$ cat config.mk
export PLATFORM = ihp-sg13g2
export DESIGN_NAME = dmem_dumper_flat
export DESIGN_NICKNAME = d
export VERILOG_FILES = /design/src/rtl/dmem_dumper_if.sv /design/src/rtl/dmem_dumper.sv /design/src/flat_wrapper.sv
export SDC_FILE = /design/constraint.sdc
export NUM_CORES = 1
export LEC_CHECK = 0
export BUFFER_PORTS_ARGS = -buffer_cell sg13g2_buf_1
export CORE_ASPECT_RATIO = 0.9
export CORE_MARGIN = 22
export CORE_UTILIZATION = 55
export DETAILED_ROUTE_END_ITERATION = 10
export GPL_ROUTABILITY_DRIVEN = 0
export GPL_TIMING_DRIVEN = 1
export PLACE_DENSITY = 0.94
export SYNTH_ARGS = -nofsm -noshare
export SYNTH_HDL_FRONTEND = slang
export SYNTH_SLANG_ARGS = --single-unit
$ cat constraint.sdc
create_clock -name clk -period 1.4 [get_ports clk]
set_input_delay 0.07 -clock clk [delete_from_list [all_inputs] [get_ports clk]]
set_output_delay 0.07 -clock clk [all_outputs]
set_load 0.02 [all_outputs]
$ cat src/rtl/dmem_dumper_if.sv
// Bus bundle for dmem_dumper: dump request/status, BRAM debug read port and byte stream.
interface dmem_dumper_if #(
    parameter int ADDR_WIDTH = 10,
    parameter int CNT_WIDTH  = 9
);
    logic                  start;
    logic [ADDR_WIDTH-1:0] base_addr;
    logic [CNT_WIDTH-1:0]  word_cnt;
    logic                  busy;
    logic                  done;
    logic [ADDR_WIDTH-1:0] dbg_addr;
    logic [31:0]           dbg_data;
    logic [7:0]            tx_data;
    logic                  tx_valid;
    logic                  tx_ready;

    modport master (
        input  start, base_addr, word_cnt, dbg_data, tx_ready,
        output busy, done, dbg_addr, tx_data, tx_valid
    );

    modport slave (
        output start, base_addr, word_cnt, dbg_data, tx_ready,
        input  busy, done, dbg_addr, tx_data, tx_valid
    );
endinterface

$ cat src/rtl/dmem_dumper.sv
// Streams a range of data-BRAM words out as little-endian bytes on a valid/ready port.
// Optional trailing XOR checksum byte is enabled by defining DUMP_CHECKSUM_EN.
module dmem_dumper #(
    parameter int ADDR_WIDTH = 10,
    parameter int CNT_WIDTH  = 9
) (
    input  logic          clk,
    input  logic          rst,
    dmem_dumper_if.master bus
);

`ifdef DUMP_CHECKSUM_EN
    typedef enum logic [2:0] {
        IDLE  = 3'd0,
        ADDR  = 3'd1,
        LATCH = 3'd2,
        SEND  = 3'd3,
        CSUM  = 3'd4,
        FIN   = 3'd5
    } state_t;
    localparam state_t END_STATE = CSUM;

    function automatic logic [7:0] csum_update(input logic [7:0] acc, input logic [7:0] data);
        csum_update = acc ^ data;
    endfunction
`else
    typedef enum logic [2:0] {
        IDLE  = 3'd0,
        ADDR  = 3'd1,
        LATCH = 3'd2,
        SEND  = 3'd3,
        FIN   = 3'd5
    } state_t;
    localparam state_t END_STATE = FIN;
`endif

    localparam logic [ADDR_WIDTH-1:0] WORD_STRIDE = ADDR_WIDTH'(3'd4);
    localparam logic [CNT_WIDTH-1:0]  CNT_ONE     = CNT_WIDTH'(1'b1);
    localparam logic [CNT_WIDTH-1:0]  CNT_ZERO    = CNT_WIDTH'(1'b0);

    state_t                state_r, state_next_s;
    logic [ADDR_WIDTH-1:0] dbg_addr_r, addr_next_s;
    logic [CNT_WIDTH-1:0]  cnt_r, cnt_next_s;
    logic [31:0]           shift_r, shift_next_s;
    logic [1:0]            idx_r, idx_next_s;
    logic [7:0]            tx_data_r, data_next_s;
    logic                  tx_valid_r, valid_next_s;
    logic                  busy_r;
    logic                  done_r;
    logic                  xfer_s;
`ifdef DUMP_CHECKSUM_EN
    logic [7:0]            csum_r, csum_next_s;
`endif

    // Byte addresses are word aligned, so the two low base bits are dropped.
    logic unused_base_bits_s;
    assign unused_base_bits_s = &{1'b0, bus.base_addr[1:0]};

    assign xfer_s = tx_valid_r & bus.tx_ready;

    // State register and registered outputs.
    always_ff @(posedge clk or posedge rst) begin
        if (rst) begin
            state_r    <= IDLE;
            dbg_addr_r <= '0;
            cnt_r      <= '0;
            shift_r    <= 32'h0000_0000;
            idx_r      <= 2'd0;
            tx_data_r  <= 8'h00;
            tx_valid_r <= 1'b0;
            busy_r     <= 1'b0;
            done_r     <= 1'b0;
`ifdef DUMP_CHECKSUM_EN
            csum_r     <= 8'h00;
`endif
        end else begin
            state_r    <= state_next_s;
            dbg_addr_r <= addr_next_s;
            cnt_r      <= cnt_next_s;
            shift_r    <= shift_next_s;
            idx_r      <= idx_next_s;
            tx_data_r  <= data_next_s;
            tx_valid_r <= valid_next_s;
            busy_r     <= (state_next_s != IDLE);
            done_r     <= (state_next_s == FIN);
`ifdef DUMP_CHECKSUM_EN
            csum_r     <= csum_next_s;
`endif
        end
    end

    // Next-state and next-output logic for the dump sequencer.
    always_comb begin
        state_next_s = state_r;
        addr_next_s  = dbg_addr_r;
        cnt_next_s   = cnt_r;
        shift_next_s = shift_r;
        idx_next_s   = idx_r;
        data_next_s  = tx_data_r;
        valid_next_s = 1'b0;
`ifdef DUMP_CHECKSUM_EN
        csum_next_s  = csum_r;
`endif
        case (state_r)
            IDLE: begin
                if (bus.start) begin
                    addr_next_s = {bus.base_addr[ADDR_WIDTH-1:2], 2'b00};
                    cnt_next_s  = bus.word_cnt;
`ifdef DUMP_CHECKSUM_EN
                    csum_next_s = 8'h00;
`endif
                    if (bus.word_cnt == CNT_ZERO) begin
                        state_next_s = END_STATE;
`ifdef DUMP_CHECKSUM_EN
                        valid_next_s = 1'b1;
                        data_next_s  = 8'h00;
`endif
                    end else begin
                        state_next_s = ADDR;
                    end
                end else begin
                    state_next_s = IDLE;
                end
            end
            ADDR: begin
                state_next_s = LATCH;
            end
            LATCH: begin
                shift_next_s = bus.dbg_data;
                idx_next_s   = 2'd0;
                data_next_s  = bus.dbg_data[7:0];
                valid_next_s = 1'b1;
                state_next_s = SEND;
            end
            SEND: begin
                valid_next_s = 1'b1;
                if (xfer_s) begin
`ifdef DUMP_CHECKSUM_EN
                    csum_next_s = csum_update(csum_r, tx_data_r);
`endif
                    if (idx_r == 2'd3) begin
                        addr_next_s  = dbg_addr_r + WORD_STRIDE;
                        cnt_next_s   = cnt_r - CNT_ONE;
                        valid_next_s = 1'b0;
                        if (cnt_r != CNT_ONE) begin
                            state_next_s = ADDR;
                        end else begin
                            state_next_s = END_STATE;
`ifdef DUMP_CHECKSUM_EN
                            valid_next_s = 1'b1;
                            data_next_s  = csum_update(csum_r, tx_data_r);
`endif
                        end
                    end else begin
                        // Rotate rather than shift so the next byte always sits in [15:8].
                        idx_next_s   = idx_r + 2'd1;
                        shift_next_s = {shift_r[7:0], shift_r[31:8]};
                        data_next_s  = shift_r[15:8];
                    end
                end else begin
                    state_next_s = SEND;
                end
            end
`ifdef DUMP_CHECKSUM_EN
            CSUM: begin
                valid_next_s = 1'b1;
                if (xfer_s) begin
                    valid_next_s = 1'b0;
                    state_next_s = FIN;
                end else begin
                    state_next_s = CSUM;
                end
            end
`endif
            FIN: begin
                state_next_s = IDLE;
            end
            default: begin
                state_next_s = IDLE;
            end
        endcase
    end

    assign bus.busy     = busy_r;
    assign bus.done     = done_r;
    assign bus.dbg_addr = dbg_addr_r;
    assign bus.tx_data  = tx_data_r;
    assign bus.tx_valid = tx_valid_r;

endmodule

$ cat src/flat_wrapper.sv
// flat-port wrapper written by rule: the top's interface ports become plain ports
module dmem_dumper_flat 
#(
    parameter int ADDR_WIDTH = 10,
    parameter int CNT_WIDTH  = 9
)
  (clk, rst, bus_start, bus_base_addr, bus_word_cnt, bus_dbg_data, bus_tx_ready, bus_busy, bus_done, bus_dbg_addr, bus_tx_data, bus_tx_valid);
  dmem_dumper_if #(.ADDR_WIDTH(ADDR_WIDTH), .CNT_WIDTH(CNT_WIDTH)) bus_i ();
  input  logic clk;
  input  logic rst;
  input wire logic [$bits(bus_i.start)-1:0] bus_start;
  input wire logic [$bits(bus_i.base_addr)-1:0] bus_base_addr;
  input wire logic [$bits(bus_i.word_cnt)-1:0] bus_word_cnt;
  input wire logic [$bits(bus_i.dbg_data)-1:0] bus_dbg_data;
  input wire logic [$bits(bus_i.tx_ready)-1:0] bus_tx_ready;
  output wire logic [$bits(bus_i.busy)-1:0] bus_busy;
  output wire logic [$bits(bus_i.done)-1:0] bus_done;
  output wire logic [$bits(bus_i.dbg_addr)-1:0] bus_dbg_addr;
  output wire logic [$bits(bus_i.tx_data)-1:0] bus_tx_data;
  output wire logic [$bits(bus_i.tx_valid)-1:0] bus_tx_valid;
  assign bus_i.start = bus_start;
  assign bus_i.base_addr = bus_base_addr;
  assign bus_i.word_cnt = bus_word_cnt;
  assign bus_i.dbg_data = bus_dbg_data;
  assign bus_i.tx_ready = bus_tx_ready;
  assign bus_busy = bus_i.busy;
  assign bus_done = bus_i.done;
  assign bus_dbg_addr = bus_i.dbg_addr;
  assign bus_tx_data = bus_i.tx_data;
  assign bus_tx_valid = bus_i.tx_valid;
  dmem_dumper #(.ADDR_WIDTH(ADDR_WIDTH), .CNT_WIDTH(CNT_WIDTH)) u_core (.clk(clk), .rst(rst), .bus(bus_i));
endmodule
==> flow_metrics.tcl <==
set metrics [dict create \
    p_total_mw 6.94 \
    clock_skew_ns 0.0104 \
    clock_sinks 56 \
    layout-drive-gt1-share_pct 5.81 \
    antenna_cells_inserted 0 \
    metal3_length_um 4270 \
    seq_power_share_pct 50.8 \
    hold-worst-slack_ns 0.0581 \
    regToRegStartpoint "u_core.bus.done$_DFF_PP0_" \
    stdcell_count 396 \
    gr-total-overflow 0 \
    fanout_violations 0 \
    period_share_pct 93.5 \
    switching_share_pct 28.1 \
    worst-slew-pin-transition_ns 0.359 \
    insertion_delay_ns 0.23 \
    cells_taking_the_most_area_after_synthesis "sg13g2_dfrbpq_1, sg13g2_mux2_1, sg13g2_o21ai_1" \
    ys.warnings.count 1 \
    tritoncts_clock_tree "built" \
    initial_utilization_pct 56.7 \
    cellInternalPower_mw 4.99 \
    critical_path.n_buffers_inverters 3 \
    floorplan.io_pins 76 \
    n_fill_cell 519 \
    synthDominantCellAreaShare_pct 47.6 \
    dpl_cell_area_sq_mm 0.00625 \
    critical_path_class "flop to flop" \
    final_cell_area_sq_mm 0.00640 \
    grt_first_pass_wirelength_um 17300 \
    utilization_pct 63.0 \
    hold_viol 0 \
    detailroute.via_count 2514 \
    first_pass_iters 4 \
    maxSlewViolCount 0 \
    placement.io_buffers 71 \
    row_count 25 \
    dieArea_sq_mm 0.0214 \
    p_sw_mw 1.95 \
    yosys_register_bits 56 \
    cp_cell_sequence "nand3b_1 -> buf_4 -> buf_2 -> buf_1 -> mux2_1 -> mux2_1" \
    area_growth_syn_to_layout_pct 11.0 \
    critical-path-slowest-cell "sg13g2_dfrbpq_1" \
    tap-cell-count 0 \
    power_leakage_nw 270 \
    sum_of_metal4_wire_segment_lengths_after_detailed_routing_um 240 \
    postSynthCellCount 302 \
    worst_setup_path_startpoint "u_core.bus.done$_DFF_PP0_" \
    grt_pass1_vias 2592 \
    synthesis.area_per_instance_sq_um 19.1 \
    post-route-drc-count 0 \
    max_freq_ghz 0.764 \
    hold_start "bus_tx_ready" \
    clk_transition_reported_paths_ns 0.05 \
    p_comb_share_pct 41.1 \
    ys_types 31 \
    endpoint_kind "flop" \
    dominantRegCellSynth "sg13g2_dfrbpq_1" \
    worst_path_largest_cell_delay_ns 0.26 \
    worst_r2r_setup_slack_ns 0.09 \
    overall_die_width_um 152 \
    report.final.setup_viol 0 \
    power_frac_clock_pct 8.1 \
    fin_nets 453 \
    route.antenna.remaining_nets 0 \
    critical_path_peak_fanout 8 \
    post-place-cells 385 \
    slew_headroom_pct 85.7 \
    drt-total-wl_um 11100 \
    arrival_time_worst_endpoint_ns 1.43 \
    post-dp-hpwl_um 8850 \
    cts-htree-levels 3 \
    post_synth_design_cell_area_sq_mm 0.00576 \
    ir_drop_v 0.00970 \
    timing.critical_path.max_delay_family "buffers and inverters" \
    power-per-cell-area_mw_per_mm2 1080 \
    track_usage_pct 7.05 \
    grt_antenna_before_repair 0 \
    via_per_inst 6.35 \
    worst_ep_required_time_ns 1.52 \
    min_path_type "primary input to flop" \
    drc_violation_total_after_the_first_tritonroute_iteration 177 \
    cts_resized 0 \
    layout_min_cycle_time_ns 1.31 \
    status "completed" \
    core_sq_mm 0.0102 \
    synth_top_cell_by_area "sg13g2_dfrbpq_1" \
    routedWlPerCell_um 28.1 \
    crit_path_start_kind "flop" \
    max-clock-path-buffers 2 \
    crit_top_cell "sg13g2_mux2_1" \
    numCtsBuffers 9 \
    drv_cap 0 \
    synth_seq_area_share_pct 47.6 \
    drt-metal2-wl_um 6610 \
    cts_root_buf "sg13g2_buf_4" \
    grt_max_degree 9 \
    die-height_um 141 \
]
-- per-layer routing --
| metal | up-vias | track usage, % | share of wire [%] |
|---|---|---|---|
| Metal5 | - | 0 | 0 |
| Metal4 | 0 | 0 | 2.2 |
| Metal3 | 54 | 9.45 | 38 |
| Metal2 | 1150 | 20.3 | 59 |
| Metal1 | 1310 | - | - |
-- synthesized netlist by cell type (5+ instances only) --
master / instances
sg13g2_nor2_1: 6
sg13g2_inv_1: 19
sg13g2_a21o_1: 12
sg13g2_buf_8: 6
sg13g2_nand3_1: 6
sg13g2_mux2_1: 67
sg13g2_nand2_1: 8
sg13g2_buf_1: 12
sg13g2_or2_1: 7
sg13g2_a21oi_1: 5
sg13g2_a22oi_1: 13
sg13g2_buf_4: 6
sg13g2_nand4_1: 10
sg13g2_dfrbpq_1: 56
sg13g2_nand2b_1: 8
sg13g2_o21ai_1: 29
-- registers in the layout, summed over array words and instances (netlist names) --
register and cells:
u_core.bus.busy 1, u_core.shift_r 32, u_core.bus.done 1, u_core.idx_r 2, u_core.bus.tx_valid 1, u_core.cnt_r 9
u_core.bus.dbg_addr 8, u_core.state_r 2
-- per-stage QoR --
step	worst slack [ns]	setup TNS, ns
floorplan	0.141	0
global placement	0.164	0
detailed placement	0.105	0
CTS	0.0814	0
global route	-0.0246	-0.0991
finish	0.0910	0
-- placed cells by master, fill, tap and decap left out, types with 7 or more instances in the layout --
| master | count |
|---|---|
| sg13g2_nand2_1 | 8 |
| sg13g2_buf_1 | 103 |
| sg13g2_a22oi_1 | 13 |
| sg13g2_buf_4 | 10 |
| sg13g2_nand4_1 | 10 |
| sg13g2_mux2_1 | 67 |
| sg13g2_dfrbpq_1 | 56 |
| sg13g2_o21ai_1 | 29 |
| sg13g2_inv_1 | 19 |
| sg13g2_a21o_1 | 12 |
| sg13g2_buf_2 | 7 |
| sg13g2_or2_1 | 7 |
| sg13g2_nand2b_1 | 8 |
-- worst paths after layout --
kind,to,depth (start not counted)
setup / recovery,u_core.shift_r[18]$_DFFE_PP0P_,6
hold / removal,u_core.idx_r[1]$_DFFE_PP0P_,3
setup reg to reg,u_core.shift_r[18]$_DFFE_PP0P_,6
hold reg to reg,u_core.cnt_r[8]$_DFFE_PP0P_,1
max in group asynchronous,u_core.shift_r[20]$_DFFE_PP0P_,4
min in group asynchronous,u_core.cnt_r[6]$_DFFE_PP0P_,2
-- area by class of cell --
| type | instances | area, sq um | area share (%) |
|---|---|---|---|
| tie | 2 | 14.5 | 0.227 |
| inverter | 19 | 103 | 1.62 |
| clock buffer | 9 | 131 | 2.04 |
| multi-input combinational | 198 | 2560 | 40.0 |
| timing repair buffer | 112 | 849 | 13.3 |
| sequential | 56 | 2740 | 42.9 |
-- power by group through the flow --
stage / Combinational [mW] / Sequential (mW) / Clock [mW]
finish: 2.85 / 3.53 / 0.564
floorplan: 2.41 / 3.51 / 0
global placement: 2.70 / 3.52 / 0
global route: 3.09 / 3.58 / 0.632
detailed placement: 2.81 / 3.56 / 0
CTS: 2.84 / 3.53 / 0.579
-- worst min-delay path, delay by kind of cell --
family                 cells  cell delay (ns)
buffers and inverters      1             0.07
AOI/OAI and AO/OA          1             0.06
and+or+nand+nor            1             0.05
-- kinds of logic after synthesis --
group	count (synthesis)	synth area share (%)
other	1	0.126
multiplexers	67	21.1
AND/OR/NAND/NOR	70	12.3
buffers and inverters	47	7.90
AO/OA/AOI/OAI	61	10.9
flip-flops	56	47.6
-- repair_timing --
action | 4_1_cts | 5_1_grt
setup endpoints to repair | 0 | 18
hold buffers | 0 | 0
setup buffers | 0 | 2
No activity file was read; power rests on OpenSTA's default activity.
